**config.mk**
```make
export PLATFORM = asap7
export DESIGN_NAME = pe_result_pack
export DESIGN_NICKNAME = d
export VERILOG_FILES = /design/src/rtl/pe_pkg.sv /design/src/rtl/vec_fifo.sv /design/src/rtl/pe_result_pack.sv
export SDC_FILE = /design/constraint.sdc
export NUM_CORES = 1
export LEC_CHECK = 0
export ABC_AREA = 1
export CAP_MARGIN = 20
export CORE_AREA = 0.5 0.5 31.1 31.3
export CORNER = BC
export CTS_BUF_LIST = BUFx8_ASAP7_75t_R
export CTS_CLUSTER_SIZE = 14
export DETAILED_ROUTE_END_ITERATION = 8
export DIE_AREA = 0 0 31.6 31.8
export DONT_BUFFER_PORTS = 1
export PLACE_DENSITY = 0.66
export SLEW_MARGIN = 30
export SYNTH_ARGS = -nofsm -noshare
export SYNTH_HDL_FRONTEND = slang
export SYNTH_SLANG_ARGS = --single-unit
```
**constraint.sdc**
```tcl
# times in ps, capacitances in fF
create_clock -name clk -period 270 [get_ports clk]
set_input_delay 13.5 -clock clk [delete_from_list [all_inputs] [get_ports clk]]
set_output_delay 13.5 -clock clk [all_outputs]
set_load 0.5 [all_outputs]
```
**src/rtl/pe_pkg.sv**
```systemverilog
// Shared constants, FSM state encoding and beat helpers for the PE result packer.
package pe_pkg;

    localparam logic [7:0]  HDR_MAGIC     = 8'hA5;
    localparam int unsigned BEATS_PER_VEC = 4;
    localparam int unsigned LANES         = 8;
    localparam int unsigned VEC_W         = 128;

    typedef enum logic [1:0] {
        IDLE    = 2'd0,
        HDR     = 2'd1,
        PAYLOAD = 2'd2
    } state_t;

    // Beat k of a vector carries lanes 2k+1 (upper half) and 2k (lower half).
    function automatic logic [31:0] beat_sel(input logic [VEC_W-1:0] vec, input logic [1:0] idx);
        return vec[{idx, 5'd0} +: 32];
    endfunction

    function automatic logic [31:0] make_hdr(input logic [7:0] seq, input int unsigned frame_len);
        return {HDR_MAGIC, seq, 16'(frame_len * BEATS_PER_VEC)};
    endfunction

endpackage

```
**src/rtl/vec_fifo.sv**
```systemverilog
// Synchronous vector FIFO with registered occupancy count and a head+1 peek port.
module vec_fifo #(
    parameter int unsigned WIDTH = 128,
    parameter int unsigned DEPTH = 4
) (
    input  logic                     clk,
    input  logic                     rst,
    input  logic                     push,
    input  logic                     pop,
    input  logic [WIDTH-1:0]         wr_data,
    output logic [WIDTH-1:0]         rd_data,
    output logic [WIDTH-1:0]         rd_data_nxt,
    output logic                     full,
    output logic                     empty,
    output logic [$clog2(DEPTH):0]   count
);
    localparam int unsigned AW = $clog2(DEPTH);

    logic [WIDTH-1:0] mem [DEPTH];
    logic [AW-1:0]    wr_ptr;
    logic [AW-1:0]    rd_ptr;
    logic [AW-1:0]    rd_ptr_nxt;
    logic             do_push;
    logic             do_pop;

    assign full        = (count == (AW + 1)'(DEPTH));
    assign empty       = (count == '0);
    assign do_push     = push & ~full;
    assign do_pop      = pop & ~empty;
    assign rd_ptr_nxt  = rd_ptr + AW'(1);
    assign rd_data     = mem[rd_ptr];
    assign rd_data_nxt = mem[rd_ptr_nxt];

    always_ff @(posedge clk) begin
        if (rst) begin
            wr_ptr <= '0;
            rd_ptr <= '0;
            count  <= '0;
        end else begin
            if (do_push) wr_ptr <= wr_ptr + AW'(1);
            if (do_pop)  rd_ptr <= rd_ptr_nxt;
            case ({do_push, do_pop})
                2'b10:   count <= count + 1'b1;
                2'b01:   count <= count - 1'b1;
                default: count <= count;
            endcase
        end
    end

    always_ff @(posedge clk) begin
        if (do_push) mem[wr_ptr] <= wr_data;
    end

endmodule

```
**src/rtl/pe_result_pack.sv**
```systemverilog
// Packs 8-lane PE result vectors into framed 32-bit packets: header beat plus FRAME_LEN*4 payload beats.
module pe_result_pack
    import pe_pkg::*;
#(
    parameter int unsigned FRAME_LEN = 2,
    parameter int unsigned DEPTH     = 4
) (
    input  logic        clk,
    input  logic        rst,
    input  logic [15:0] pe_data_0,
    input  logic [15:0] pe_data_1,
    input  logic [15:0] pe_data_2,
    input  logic [15:0] pe_data_3,
    input  logic [15:0] pe_data_4,
    input  logic [15:0] pe_data_5,
    input  logic [15:0] pe_data_6,
    input  logic [15:0] pe_data_7,
    input  logic        pe_vld,
    output logic        pe_rdy,
    output logic        ovf_err,
    output logic        tx_sop,
    output logic        tx_eop,
    output logic        tx_vld,
    output logic [31:0] tx_data,
    input  logic        tx_rdy
);
    localparam int unsigned CW = $clog2(DEPTH) + 1;

    logic [VEC_W-1:0] wr_vec;
    logic [VEC_W-1:0] rd_vec;
    logic [VEC_W-1:0] rd_vec_nxt;
    logic             full;
    logic             empty;
    logic [CW-1:0]    count;
    logic             rdy_en;
    logic             push;
    logic             pop;

    state_t           state;
    logic [7:0]       seq;
    logic [1:0]       beat_cnt;
    logic [3:0]       vec_cnt;
    logic             tx_xfer;
    logic             last_vec;
    logic             has_next;

    assign wr_vec   = {pe_data_7, pe_data_6, pe_data_5, pe_data_4,
                       pe_data_3, pe_data_2, pe_data_1, pe_data_0};
    assign pe_rdy   = rdy_en & ~full;
    assign push     = pe_vld & pe_rdy;
    assign tx_xfer  = tx_vld & tx_rdy;
    assign last_vec = (vec_cnt == 4'(FRAME_LEN - 1));
    assign has_next = (count > CW'(1));
    assign pop      = (state == PAYLOAD) && tx_xfer && (beat_cnt == 2'd3);

    vec_fifo #(
        .WIDTH (VEC_W),
        .DEPTH (DEPTH)
    ) u_fifo (
        .clk         (clk),
        .rst         (rst),
        .push        (push),
        .pop         (pop),
        .wr_data     (wr_vec),
        .rd_data     (rd_vec),
        .rd_data_nxt (rd_vec_nxt),
        .full        (full),
        .empty       (empty),
        .count       (count)
    );

    always_ff @(posedge clk) begin
        if (rst) begin
            state    <= IDLE;
            seq      <= '0;
            beat_cnt <= '0;
            vec_cnt  <= '0;
            tx_vld   <= 1'b0;
            tx_sop   <= 1'b0;
            tx_eop   <= 1'b0;
            tx_data  <= '0;
            rdy_en   <= 1'b0;
            ovf_err  <= 1'b0;
        end else begin
            rdy_en <= 1'b1;
            if (pe_vld && !pe_rdy) ovf_err <= 1'b1;

            case (state)
                IDLE: begin
                    if (!empty) begin
                        tx_data <= make_hdr(seq, FRAME_LEN);
                        tx_sop  <= 1'b1;
                        tx_eop  <= 1'b0;
                        tx_vld  <= 1'b1;
                        state   <= HDR;
                    end else begin
                        tx_vld  <= 1'b0;
                    end
                end

                HDR: begin
                    if (tx_rdy) begin
                        state    <= PAYLOAD;
                        vec_cnt  <= '0;
                        beat_cnt <= '0;
                        tx_sop   <= 1'b0;
                        tx_eop   <= 1'b0;
                        tx_data  <= beat_sel(rd_vec, 2'd0);
                        tx_vld   <= ~empty;
                    end
                end

                PAYLOAD: begin
                    if (tx_xfer) begin
                        if (beat_cnt == 2'd3) begin
                            // The head vector is popped this edge, so the next one is read via the peek port.
                            if (last_vec) begin
                                seq      <= seq + 8'd1;
                                vec_cnt  <= '0;
                                beat_cnt <= '0;
                                tx_eop   <= 1'b0;
                                // Loading the next header here keeps packets back-to-back.
                                if (has_next) begin
                                    tx_data <= make_hdr(seq + 8'd1, FRAME_LEN);
                                    tx_sop  <= 1'b1;
                                    tx_vld  <= 1'b1;
                                    state   <= HDR;
                                end else begin
                                    tx_vld  <= 1'b0;
                                    state   <= IDLE;
                                end
                            end else begin
                                vec_cnt  <= vec_cnt + 4'd1;
                                beat_cnt <= '0;
                                tx_eop   <= 1'b0;
                                tx_data  <= beat_sel(rd_vec_nxt, 2'd0);
                                tx_vld   <= has_next;
                            end
                        end else begin
                            beat_cnt <= beat_cnt + 2'd1;
                            tx_data  <= beat_sel(rd_vec, beat_cnt + 2'd1);
                            tx_eop   <= last_vec && (beat_cnt == 2'd2);
                        end
                    end else if (!tx_vld && !empty) begin
                        tx_data <= beat_sel(rd_vec, beat_cnt);
                        tx_vld  <= 1'b1;
                    end
                end

                default: begin
                    state  <= IDLE;
                    tx_vld <= 1'b0;
                end
            endcase
        end
    end

endmodule
```
After elaboration in Yosys (flattened, before gate mapping):

Memory sizes are Yosys's and may differ from the RTL's. A register that Yosys moved wholly into a read port is not among the register bits.
Index checks and enable logic that the tools add are counted.
W data, S select, Z words.

* reduce and logical (&&, ||, !) cells: 21
* bitwise operators: 7
* div/mod/pow operators: 0
* mux-type cells: 49
* magnitude comparators: 1
* shift operators: 2
* multiply operators: 0
* add/subtract/negate cells: 7
* equality and inequality tests: 17

Operators by type and width (number)
* $shiftx A128 B8 Y32: 2
* $mux W32: 7
* $pmux W32 S3: 1
* $mux W1: 20
* $mux W2: 10
* $mux W4: 4
* $reduce_and A4 Y1: 3
* $ne A2 B2 Y1 const B: 5
* $reduce_and A5 Y1: 2
* $pmux W1 S3: 3
* $add A8 B1 Y8 const B: 1
* $eq A2 B2 Y1 const B: 4
* $pmux W4 S2: 1
* $reduce_and A7 Y1: 1
* $add A2 B1 Y2 const B: 3
* $ne A3 B2 Y1 const B: 2
* $pmux W2 S3: 1
* $pmux W3 S2: 1
* $reduce_and A3 Y1: 2
* $and A1 B1 Y1: 5
* $logic_and A1 B1 Y1: 5
* $ne A5 B5 Y1 const B: 1
* $add A4 B1 Y4 const B: 1
* $eq A2 B1 Y1 const B: 2
* 13 further kinds: 17

* latch bits: 0
* ROM bits: 0
* memory bits (writable): 512
* memories kept: 1
* register bits after elaboration: 60
* logic and storage cells: 118
* output and inout bits: 37
* bits of input ports: 132

Memory list
* u_fifo.mem: words 4, bits a word 128, rd ports 2, clocked after memory_dff 1, write ports 1, line vec_fifo.sv:19 `logic [WIDTH-1:0] mem [DEPTH];`

Logic depth before layout (Yosys ltp):

Gate-level depths: netlist of the first run.

* depth in word-level cells: 7
* gate-level depth with buffers: 12
* mapped depth without buffers: 10

Cells and area by module:

A second synthesis of the first run with hierarchy kept.

* cell total of the unflattened synthesis: 4115
* area, all modules: 478.239 sq um

By module, submodules not included
* vec_fifo: area each 391.196 sq um, times used 1, sequential area each 151.924 sq um, cells each 3350
* pe_result_pack: area each 87.043 sq um, times used 1, sequential area each 15.455 sq um, cells each 765

Least setup slack after synthesis of the first run:

Ideal clock, no wire load.

* path type: register to register
* start: register state[0]
* end: register tx_data[28]
* required time: 254.6 ps
* cell stages (with the launch flop): 12
* period minus slack after synthesis: 241.1 ps
* setup time: 15.4 ps
* setup slack: 28.9 ps
* path buffers: 1
* arrival: 225.7 ps
* path through: DFFHQNx1 INVx4 NOR2x2 NAND2x2 NOR2x2 NAND2x2 NOR2x2 NOR2x2 NAND2x2 BUFx6f AO21x1 AOI21x1

* cells in the longest elaborated chain, start to end: 3
* elaborated cells on any way between the ends: 10
* those cells by class: eq/ne (6); mux (1); reduce/logical (3)

Ends and longest elaborated chain
* start, declared: line pe_result_pack.sv:39 `state_t state;`
* start signal, assigned: line pe_result_pack.sv:74 `state <= IDLE;`
* start signal, assigned: line pe_result_pack.sv:95 `state <= HDR;`
* start signal, assigned: line pe_result_pack.sv:103 `state <= PAYLOAD;`
* $eq A2 B2 Y1 (tied with other cells): line pe_result_pack.sv:88 `case (state)`
* $ne A5 B5 Y1 (no source line) (tied with other cells)
* $reduce_and A5 Y1 (no source line)
* end signal, assigned: line pe_result_pack.sv:91 `tx_data <= make_hdr(seq, FRAME_LEN);`
* end signal, assigned: line pe_result_pack.sv:108 `tx_data <= beat_sel(rd_vec, 2'd0);`
* end signal, assigned: line pe_result_pack.sv:124 `tx_data <= make_hdr(seq + 8'd1, FRAME_LEN);`
* end, declared: line pe_result_pack.sv:24 `output logic [31:0] tx_data,`

Several ways; a longest one is shown, not always the timed one.
A chain may end at the register's enable or synchronous reset.

Worst setup path in the final report of the first run:

* start: register u_fifo.count[1]
* end: memory u_fifo.mem[2][86]

* cells in the longest elaborated chain, start to end: 7

Ends and longest elaborated chain
* start, declared: line vec_fifo.sv:15 `output logic [$clog2(DEPTH):0] count`
* start signal, assigned: line vec_fifo.sv:43 `2'b10: count <= count + 1'b1;`
* start signal, assigned: line vec_fifo.sv:44 `2'b01: count <= count - 1'b1;`
* start signal, assigned: line vec_fifo.sv:45 `default: count <= count;`
* $eq A3 B3 Y1: line vec_fifo.sv:26 `assign full = (count == (AW + 1)'(DEPTH));`
* $not A1 Y1: line pe_result_pack.sv:49 `assign pe_rdy = rdy_en & ~full;`
* $and A1 B1 Y1: line pe_result_pack.sv:49
* via pe_rdy: line pe_result_pack.sv:19 `output logic pe_rdy,`
* $and A1 B1 Y1: line pe_result_pack.sv:50 `assign push = pe_vld & pe_rdy;`
* $and A1 B1 Y1: line vec_fifo.sv:28 `assign do_push = push & ~full;`
* $mux W1: line vec_fifo.sv:51 `if (do_push) mem[wr_ptr] <= wr_data;`
* $mux W1 (implied by the code): line vec_fifo.sv:51
* end, declared: line vec_fifo.sv:19

The timed path passes the listed nets, and every way through them passes these cells.

==> implementation parameters, run 1 <==
Parameter                              Value

STA
  Maximum clock frequency ... 3.77 GHz
  Transition time of the tightest slew-check pin ... between 150 and 200 ps
  Min Clock Period, post-route ... about 270 ps
  Post-route clock period utilization ... 98.3%
  Max Clock Skew ... 5.28 ps
  Final number of hold-violating endpoints ... 0
  Max transition margin ... 47.6%
  Endpoints failing setup ... 0
  Number of max-slew violations in the final report ... 0
  Post-Route Hold Slack ... ~3.1 ps

Worst setup path
  Arrival time worst endpoint ... 325 ps
  Startpoint of the most critical register-to-register path ... u_fifo.count[1]
  Critical Path Start Type ... flop
  First element of the critical path ... u_fifo.count[1]
  Reg2Reg Capture Point ... u_fifo.mem[2][86]
  Depth of the most critical reg-to-reg path ... 9
  Required time of the critical path ... 330 ps
  CP max FO ... a little under 60
  Start-to-end type of the worst setup path ... reg2reg
  Critical Path End Type ... flop
  Worst setup slack for register-to-register paths ... approximately 4.6 ps

Logic synthesis
  Synth Cell Area ... ~420 um2
  Fraction of registers with async set or reset after synthesis ... 0%
  Synth cell types ... 42
  Synthesized net count ... 3540
  Count of yosys warnings during synthesis ... 1
  Cells after synthesis ... 3408
  Syn avg cell area ... 0.123 um2
  Number of storage elements in the synthesis netlist ... 574
  Dominant register cell in the synthesized netlist ... DFFHQNx1
  Part of the Yosys area used for sequential elements ... 40.0%

GRT
  Wire length of the first global-routing pass ... 15.4 mm
  GR Util M2 ... ~28%
  Via count of the first global-routing pass ... 28900
  GR Layer Usage M4 ... under 10%
  Global-route congestion overflow total ... 0
  Pin count of the biggest net entering global routing ... 79
  Global-route usage over all layers ... 12.0%
  Busiest grt layer ... M2
  M3 layer usage reported by global route ... roughly 26%

Place
  Gp weighted congestion ... 0.565
  Number of cells after detailed placement ... between 3000 and 4000
  # port buffers ... 0
  Post-placement cell area ... 420 um2
  DPL Wire Length ... approximately 6.7 mm

Die
  Core Region ... between 900 and 1000 um2
  Height of the die ... 31.8 um
  Number of ports placed on the die boundary ... 169
  Starting density of the core ... 44.9%
  Full die area ... approximately 1000 um2
  Row cnt ... 113
  Die extent in x ... 31.6 um

Layout
  Area growth from synthesis to layout ... 19.3%
  Post-route design area ... 499 um2
  Fraction of final layout cells with drive strength greater than 1 ... 37.2%
  Count of placed standard cells in the final layout, fillers left out ... 4521
  Final #Nets ... 4321
  Count of filler cells inserted in the layout ... 4942
  Number of antenna repair diodes ... 0

Run
  Maxcap violations ... 0

Detailed routing
  Detailed router's first-iteration violation count ... 480
  Routed length on M2 ... around 4 mm
  Via count normalized by instance count ... 7.11
  Wire length on M3 ... 5.16 mm
  Wirelength per Cell ... 2.25 um
  Drt total wl ... 10.2 mm
  Vias after detailed routing ... 32200
  Detailed Routing Iterations Pass 1 ... 4
  Number of antenna-violating nets in the routed design ... 0
  M4 wire len ... 840 um
  Number of remaining DRC errors ... 0

CTS
  Number of clock sinks ... 574
  Max Root-Sink Buffers ... 3
  CTS root buffer ... BUFx8
  H-tree levels ... 3
  CTS clock-pin slew for the worst setup and hold paths ... 12 ps
  CTS tree ... built
  Skew-Pair Late Insertion Delay ... about 69 ps
  Inserted Clock Buffers ... 70

Pwr
  Static leakage ... 324 nW
  VDD IR-drop max ... 8760 uV
  Power per cell area ... 22900 nW/um2

Min path
  Hold Crit Endpoint ... tx_sop
  Hold Crit Depth ... 3
  Classification of the worst-slack hold path ... in2reg
  Startpoint of the most critical hold path ... rst

Status
  Result of the run ... finished clean
## synthesized netlist by cell type, types with 2 or more instances
cell type	count	area, um2
NOR2x1	299	26.2
NOR3x1	19	3.05
BUFx4f	18	2.10
OA21x2	441	45.0
DFFHQNx1	574	167
INVx1	311	13.6
OA211x2	2	0.233
XOR2x2	6	0.962
NAND2x2	8	1.17
AOI22x1	14	2.04
AOI21x1	102	11.9
BUFx2	175	12.8
AO22x1	19	2.49
AO31x2	2	0.467
AO21x1	737	64.5
OAI21x1	48	5.60
NOR2x2	8	1.17
INVx2	5	0.292
OR2x2	2	0.175
XNOR2x2	4	0.642
BUFx6f	6	0.875
OR3x1	2	0.175
BUFx12f	2	0.525
AOI211x1	2	0.350
AOI221x1	3	0.612
NAND2x1	464	40.6
AND2x2	35	3.06
AND3x1	28	2.45
BUFx3	43	3.76
NAND3x1	4	0.642
OAI22x1	14	2.04
## registers in the layout (all words and copies together) (netlist names), named ones only
| name | cells |
|---|---|
| state | 2 |
| tx_eop | 1 |
| tx_data | 32 |
| u_fifo.wr_ptr | 2 |
| seq | 8 |
| tx_vld | 1 |
| u_fifo.count | 3 |
| u_fifo.rd_ptr | 2 |
| ovf_err | 1 |
| tx_sop | 1 |
| u_fifo.mem | 512 |
| beat_cnt | 2 |
| rdy_en | 1 |
| vec_cnt | 4 |
## repair_timing
action | in CTS | in global routing
endpoints found under the hold margin | 567 | 97
hold buffers | 739 | 93
setup buffers | 0 | 0
gates resized for setup | 0 | 1
endpoints found under the setup margin | 0 | 1
## layer usage
layer	share of wire, %	vias to the layer above
M1	-	12800
M2	39	17500
M3	51	1634
M4	8.3	212
M5	2.0	0
M6	0	0
M7	0	-
## stage by stage
stage	TNS (ps)	setup WS [ps]	utilization, %	power [mW]
finish	0	4.55	53.6	11.4
global route	-5.55	-3.27	53.6	11.8
CTS	0	13.7	52.9	11.4
detailed placement	0	19.2	45.2	8.22
global placement	0	21.4	45.2	8.21
floorplan	0	28.9	-	7.92
## kinds of logic (layout without fill, tap and decap cells)
kind of cell    after synthesis  after routing  share of synthesized area, %
compound gates             1386           1386                          32.4
xor+xnor                     10             10                         0.384
buf+inv                     566           1396                          8.29
flops                       574            574                          40.0
simple gates                872            872                          18.9
## area by class of cell
| cell class | instances | area [um2] | area share, % |
|---|---|---|---|
| tap | 283 | 8.25 | 1.65 |
| clock inverter | 31 | 1.87 | 0.374 |
| sequential | 574 | 167 | 33.6 |
| timing repair buffer | 955 | 74.9 | 15.0 |
| multi-input combinational | 2268 | 216 | 43.3 |
| clock buffer | 90 | 15.7 | 3.16 |
| inverter | 320 | 14.4 | 2.89 |
## power by group
group          internal [mW]  switching (mW)
logic                   1.98            1.68
registers               4.50           0.536
clock network           1.53            1.21
## worst max-delay path by stage
stage | to | slack [ps] | cells past startpoint
after floorplan | tx_data[28] | 29 | 11
final | u_fifo.mem[2][86] | 5 | 9
after detailed placement | tx_data[11] | 19 | 11
after global routing | u_fifo.mem[2][86] | -3 | 9
after CTS | u_fifo.mem[1][126] | 14 | 11
after global placement | tx_data[11] | 21 | 11
## placed cells by master, fill, tap and decap left out, drive strengths merged
master	n
AOI22	14
AOI21	102
NOR2	307
OAI21	48
DFFHQN	574
AO221	2
NOR3	19
OR4	1
OR2	2
XNOR2	4
AOI211	2
CKINVDC	1
XOR2	6
AO31	2
INV	350
AOI221	3
AND3	28
AO21	737
AND4	1
NAND3	4
OA211	2
NAND2	472
OA21	441
OAI22	14
AO22	19
OR3	2
BUF	1045
AND2	35
OR5	1
## critical path, stage by stage, from the launching register on
cell and delay, ps:
DFFHQNx1 41, AND2x2 21, AOI21x1 23, AND3x1 39, NAND2x2 13, BUFx6f 23
NOR2x1 16, BUFx2 17, AO21x1 10, BUFx2 13
Note: power is estimated with default switching activity, not from simulation.
==> inputs of run 2 (changes only) <==
Settings changed: ABC_AREA 1 to not set, CORE_AREA 0.5 0.5 31.1 31.3 to 0.5 0.5 30.7 30.9, DIE_AREA 0 0 31.6 31.8 to 0 0 31.2 31.4.
==> run 2 against run 1 <==
The flow now finishes with violations (setup timing); flip-flop and latch count did not move; sequential share of layout area rose by 0.77 points; sequential power up 8.5%; setup slack worse by 14 ps; critical path depth fell by 2; synthesized cell count down 3.7%; critical path type unchanged; largest cell class unchanged.
==> implementation parameters, run 2 <==
Parameter                              Value

Place
  Gp weighted congestion ... ~0.60
  DPL Wire Length ... 6.86 mm
  Number of cells after detailed placement ... 3425
  Post-Place Setup Slack ... 10.7 ps
  # port buffers ... 0

Die
  Row cnt ... 112
  Number of ports placed on the die boundary ... 169
  Die extent in x ... approximately 31 um
  Full die area ... 980 um2
  Starting density of the core ... ~45%
  Core Region ... 911 um2
  Height of the die ... 31.4 um

Layout
  Area growth from synthesis to layout ... 20.1%
  Fraction of final layout cells with drive strength greater than 1 ... 39.8%
  Count of filler cells inserted in the layout ... approximately 4800
  Count of placed standard cells in the final layout, fillers left out ... between 4000 and 5000
  Top flop regs ... u_fifo.mem: 512 flops, tx_data: 32 flops, seq: 8 flops
  Commonest non-fill, non-tap cell in the layout ... BUFx2
  Number of flip-flops in the largest register ... 512
  Combined area of the multi-input logic cells ... a little over 200 um2
  Total area of sequential cells ... 167 um2
  Highest-count cells in the layout ignoring fill and taps ... 836 x BUFx2, 616 x AO21x1, 571 x DFFHQNx1, 510 x NOR2x1, 333 x OA211x2
  Number of antenna repair diodes ... 0
  Final #Nets ... 4189
  Most flops, register ... u_fifo.mem

Worst setup path
  CP max FO ... 63
  Critical path, cell by cell ... BUFx6f > BUFx24 > OA211x2 > OR3x1 > OA211x2 > OR5x1 > OA211x2
  Delay of the slowest cell on the worst path ... roughly 52 ps
  Required time of the critical path ... between 300 and 400 ps
  Start-to-end type of the worst setup path ... reg2reg
  Critical path's most frequent cell ... OA211x2
  Cell class contributing the biggest share of worst-path delay ... compound AO/OA/AOI/OAI gates
  Instance count on the critical path ... 7
  Critical Path End Type ... flop
  Depth of the most critical reg-to-reg path ... 7
  Combined buffer and inverter count along the critical path ... 2
  Arrival time worst endpoint ... 345 ps
  Critical Path Start Type ... flop
  Cell at the slowest stage of the critical path ... DFFHQNx3

CTS
  Skew-Pair Late Insertion Delay ... 70 ps
  CTS root buffer ... BUFx8
  Max Root-Sink Buffers ... 3
  H-tree levels ... 3
  Number of clock sinks ... 574
  Inserted Clock Buffers ... 70
  CTS tree ... built
  CTS clock-pin slew for the worst setup and hold paths ... 12 ps

Detailed routing
  Number of antenna-violating nets in the routed design ... 0
  Detailed router's first-iteration violation count ... 803
  Via count normalized by instance count ... 7.30
  Drt total wl ... 10.3 mm
  Number of remaining DRC errors ... 0
  Vias after detailed routing ... 32000
  Wirelength per Cell ... roughly 2.4 um
  Detailed Routing Iterations Pass 1 ... 6

GRT
  Wire length of the first global-routing pass ... 15.3 mm
  Global-route usage over all layers ... 12.4%
  Via count of the first global-routing pass ... roughly 28000
  Global-route congestion overflow total ... 0
  Pin count of the biggest net entering global routing ... 96

STA
  RSZ-0062 raised after global routing ... false
  Maximum clock frequency ... ~3.6 GHz
  Transition time of the tightest slew-check pin ... 134 ps
  Max transition margin ... 58.1%
  Post-route clock period utilization ... 103%
  Min Clock Period, post-route ... about 280 ps
  Worst-case setup margin in the final layout ... -9.02 ps
  Number of max-slew violations in the final report ... 0
  Max Clock Skew ... 5.33 ps
  Final number of hold-violating endpoints ... 0
  Endpoints failing setup ... 9

Run
  Maxcap violations ... 0

Logic synthesis
  Count of yosys warnings during synthesis ... 1
  Fraction of registers with async set or reset after synthesis ... 0%
  Cell type with the largest total area after synthesis ... DFFHQNx1
  Synth Cell Area ... roughly 410 um2
  Most common library cells after synthesis ... 616 x AO21x1, 574 x DFFHQNx1, 510 x NOR2x1
  Part of the Yosys area used for sequential elements ... 41.2%
  Syn avg cell area ... 0.124 um2
  Top cells by area, synth ... DFFHQNx1 41%, AO21x1 13%, NOR2x1 11%
  Parity-gate share of the synthesized area counting xor and xnor cells ... less than 1%
  Area share of the largest cell type after synthesis ... 41.2%
  Synth cell types ... 41
  Most frequent cell after synthesis ... AO21x1
  Synthesized net count ... 3415
  Dominant register cell in the synthesized netlist ... DFFHQNx1
  Area fraction in compound gates after synthesis ... between 20% and 30%
  Number of storage elements in the synthesis netlist ... 574
  Share of synthesized cell area in full adder, half adder and majority cells ... 0%
  Cells after synthesis ... 3283
  Synthesized-area fraction occupied by and/or/nand/nor cells ... between 20 and 25%
  Main combinational cell family by area after synthesis ... compound AO/OA/AOI/OAI gates

Status
  Violated checks ... setup timing
  Result of the run ... complete, but fails checks

Pwr
  VDD IR-drop max ... 6020 uV
  Power per cell area ... 24100 nW/um2
  Static leakage ... 315 nW

Min path
  Classification of the worst-slack hold path ... in2reg
  Hold Crit Depth ... 6
## run 2: cell count changes in the layout (fill, tap and decap cells not counted), sizes merged, moves of 30 or more
| cell | before | now |
|---|---|---|
| OAI21 | 48 | 18 |
| AND2 | 35 | 79 |
| OA211 | 2 | 333 |
| NAND2 | 472 | 276 |
| OA21 | 441 | 95 |
| OR3 | 2 | 44 |
| NOR2 | 307 | 510 |
| AOI21 | 102 | 14 |
| AO21 | 737 | 616 |
## run 2: where the power goes
| group | switching (mW) | internal (mW) |
|---|---|---|
| logic | 1.47 | 2.11 |
| registers | 0.706 | 4.76 |
| clock network | 1.19 | 1.49 |
| total | 3.36 | 8.37 |
## run 2: final timing paths
check / start / endpoint / slack (ps)
min: tx_rdy / tx_vld / 2
min reg2reg: u_fifo.mem[0][113] / u_fifo.mem[0][113] / 46
max reg2reg: flop / tx_data[10] / -9
max: flop / tx_data[10] / -9
## run 2: kinds of logic after synthesis
logic type / Yosys count
compound gates: 1115
buf+inv: 574
simple gates: 1009
flops: 574
xor+xnor: 11
## run 2: per-stage QoR
step | TNS, ps | util, % | power [mW] | area [um2] | hold slack, ps
after detailed placement | 0 | 44.9 | 8.54 | 409 | 9.91
after global placement | 0 | 44.9 | 8.52 | 409 | 9.53
after floorplan | 0 | - | 8.18 | 406 | 17.1
after CTS | 0 | 52.4 | 11.6 | 478 | -59.0
after global routing | 0 | 53.5 | 12.1 | 488 | -0.0101
final | -53.7 | 53.5 | 11.7 | 488 | 2.31
## run 2: cell type report
cell class	instances	share of cell area (%)
inverters	311	2.81
clock buffers	88	3.16
multi-input cells	2135	41.9
clock inverters	30	0.311
repair buffers	965	15.8
flip-flops and latches	574	34.3
well taps	281	1.68
## run 2: tightest hold or removal path, cell delays in order
cell and delay (ps):
BUFx2 11, BUFx2 19, NOR2x1 8, OA21x2 14, OR4x1 12, AOI21x1 6
## run 2: timing repair
item                       CTS  global route
setup endpoints to repair    0            49
setup buffers                0             5
hold endpoints to repair   530            89
resized for setup            0             0
hold buffers               710           126
## run 2: layer usage
layer	wire [um]	vias up	global-route usage, %
M1	-	12600	-
M2	4150	17300	30.5
M3	4800	1871	23.8
M4	1060	270	3.46
M5	288	4	2.81
M6	10	2	0
M7	0	-	0
==> inputs of run 3 (changes only) <==
Settings changed: CORE_AREA 0.5 0.5 30.7 30.9 to 1 1 31.2 31.4, DIE_AREA 0 0 31.2 31.4 to 0 0 32.2 32.4, PLACE_DENSITY 0.66 to not set, RECOVER_POWER set to 50.
==> run 3 against run 2 <==
The flow now finishes without violations; cell area up 0.62%; final cell count up 1.2%; total power up 0.87%; non-clock buffer count up 50; sequential share of layout area down 0.21 points.
==> implementation parameters, run 3 (synthesis gave the netlist of run 2 again) <==
Parameter                              Value

Detailed routing
  Number of antenna-violating nets in the routed design ... 0
  Vias after detailed routing ... 32800
  Detailed router's first-iteration violation count ... 768
  Detailed Routing Iterations Pass 1 ... 4
  Via count normalized by instance count ... ~7.4
  Drt total wl ... 11.2 mm
  Wirelength per Cell ... 2.52 um
  Wire length on M3 ... 5.27 mm
  Number of remaining DRC errors ... 0
  Routed length on M2 ... about 4.4 mm
  M4 wire len ... approximately 1.3 mm

CTS
  CTS tree ... built
  CTS root buffer ... BUFx8
  Number of clock sinks ... 574
  Inserted Clock Buffers ... 71
  Max Root-Sink Buffers ... 3
  CTS clock-pin slew for the worst setup and hold paths ... around 12 ps
  H-tree levels ... 3
  Skew-Pair Late Insertion Delay ... 71 ps

Worst setup path
  Arrival time worst endpoint ... 337 ps
  Critical path, cell by cell ... BUFx3 > BUFx6f > OA211x2 > OR3x1 > OA211x2 > OR5x1 > OA211x2
  Delay of the slowest cell on the worst path ... between 50 and 60 ps
  Cell class contributing the biggest share of worst-path delay ... compound AO/OA/AOI/OAI gates
  Instance count on the critical path ... 7
  Cell at the slowest stage of the critical path ... DFFHQNx3
  Worst setup slack for register-to-register paths ... 0.7 ps
  Required time of the critical path ... around 340 ps
  Critical Path Start Type ... flop
  Combined buffer and inverter count along the critical path ... 2
  Depth of the most critical reg-to-reg path ... 7
  Critical path's most frequent cell ... OA211x2
  CP max FO ... 48
  Start-to-end type of the worst setup path ... reg2reg
  Critical Path End Type ... flop

Layout
  Count of filler cells inserted in the layout ... 4709
  Most flops, register ... u_fifo.mem
  Combined area of the multi-input logic cells ... 204 um2
  Post-Route Utilization ... 53.8%
  Fraction of final layout cells with drive strength greater than 1 ... 40.4%
  Number of antenna repair diodes ... 0
  Top flop regs ... u_fifo.mem: 512 flops, tx_data: 32 flops, seq: 8 flops
  Final #Nets ... between 4000 and 5000
  Highest-count cells in the layout ignoring fill and taps ... 906 x BUFx2, 616 x AO21x1, 571 x DFFHQNx1, 510 x NOR2x1
  Area growth from synthesis to layout ... 20.8%
  Commonest non-fill, non-tap cell in the layout ... BUFx2
  Number of flip-flops in the largest register ... 512
  Total area of sequential cells ... roughly 170 um2
  Count of placed standard cells in the final layout, fillers left out ... 4438

STA
  Final number of hold-violating endpoints ... 0
  Post-Route Setup TNS ... 0 ps
  Number of max-slew violations in the final report ... 0
  Transition time of the tightest slew-check pin ... 131 ps
  Maximum clock frequency ... 3.71 GHz
  Max Clock Skew ... 5.18 ps
  Max transition margin ... 59.1%
  RSZ-0062 raised after global routing ... false
  Post-route clock period utilization ... between 90% and 100%
  Endpoints failing setup ... 0
  Post-Route Hold Slack ... ~3.9 ps
  Min Clock Period, post-route ... 269 ps

Place
  Gp weighted congestion ... 0.587
  Number of cells after detailed placement ... 3454
  DPL Wire Length ... 7.52 mm
  # port buffers ... 0

Die
  Full die area ... approximately 1000 um2
  Number of ports placed on the die boundary ... around 170
  Height of the die ... 32.4 um
  Die extent in x ... between 30 and 40 um
  Starting density of the core ... between 40% and 50%
  Row cnt ... 112
  Core Region ... 911 um2

GRT
  Wire length of the first global-routing pass ... 16.3 mm
  Global-route usage over all layers ... 12.4%
  Global-route congestion overflow total ... 0
  Via count of the first global-routing pass ... 28800
  Pin count of the biggest net entering global routing ... 87

Pwr
  Internal power contribution ... about 8.4 mW
  Static leakage ... 317 nW
  Power per cell area ... roughly 24000 nW/um2
  Power share of the combinational group ... approximately 31%
  Fraction of power consumed by the clock network ... 23.3%
  VDD IR-drop max ... 6330 uV
  Switching fraction of total power ... 29.0%
  Flop pwr share ... roughly 46%
  Net Switching ... 3.43 mW

Min path
  Hold Crit Depth ... 6
  Startpoint of the most critical hold path ... tx_rdy
  Classification of the worst-slack hold path ... in2reg

Status
  Result of the run ... finished clean

Run
  Maxcap violations ... 0
run 3: cell count changes in the layout (fill, tap and decap cells not counted):
cell	change
BUFx2	+70
BUFx3	-24
BUFx6f	+6
INVx1	+6
INVx2	-5
BUFx24	-4
BUFx8	+3
INVx3	-2
AND3x1	+1
AND3x2	+1
AND3x4	-1
BUFx16f	+1
BUFx4	+1
INVx6	+1
run 3: cell type report:
class	count	share of cell area (%)
tap	281	1.67
inverter	311	2.79
clock buffer	91	3.25
timing repair buffer	1015	16.2
multi-input combinational	2136	41.6
clock inverter	30	0.300
sequential	574	34.1
run 3: final timing paths:
path,to
setup / recovery,tx_data[5]
hold / removal,tx_vld
setup reg to reg,tx_data[5]
hold reg to reg,u_fifo.mem[0][95]
run 3: layer usage:
layer	part of all wire, %	vias up	global-route usage (%)
M7	0	-	0
M5	2.5	4	2.55
M3	47	2025	24.8
M4	11	266	4.17
M1	-	12700	-
M2	39	17800	29.2
M6	0	2	0
run 3: timing repair:
action / CTS / global route
endpoints found under the setup margin: 0 / 39
endpoints found under the hold margin: 563 / 113
resized for setup: 0 / 0
setup buffers: 0 / 4
hold buffers: 717 / 140
run 3: stage by stage:
stage	instance area, um2	setup WS (ps)	total power, mW
5_1_grt	491	0.876	12.2
4_1_cts	481	5.54	11.7
3_5_place_dp	411	4.03	8.57
3_3_place_gp	411	4.32	8.54
6_report	491	0.705	11.8
2_1_floorplan	406	37.1	8.18
run 3: power groups by stage:
stage               registers (mW)  clock network [mW]  logic [mW]
floorplan                     5.49                   0        2.69
detailed placement            5.56                   0        3.01
global route                  5.52                2.87        3.77
global placement              5.56                   0        2.98
finish                        5.47                2.75        3.61
CTS                           5.47                2.76        3.49
run 3: worst reg2reg max path, delay by kind of cell (launching register included):
kind | cells | stage delay, ps
AO/OA/AOI/OAI | 3 | 121
flip-flops | 1 | 53
AND/OR/NAND/NOR | 2 | 50
buffers and inverters | 2 | 43
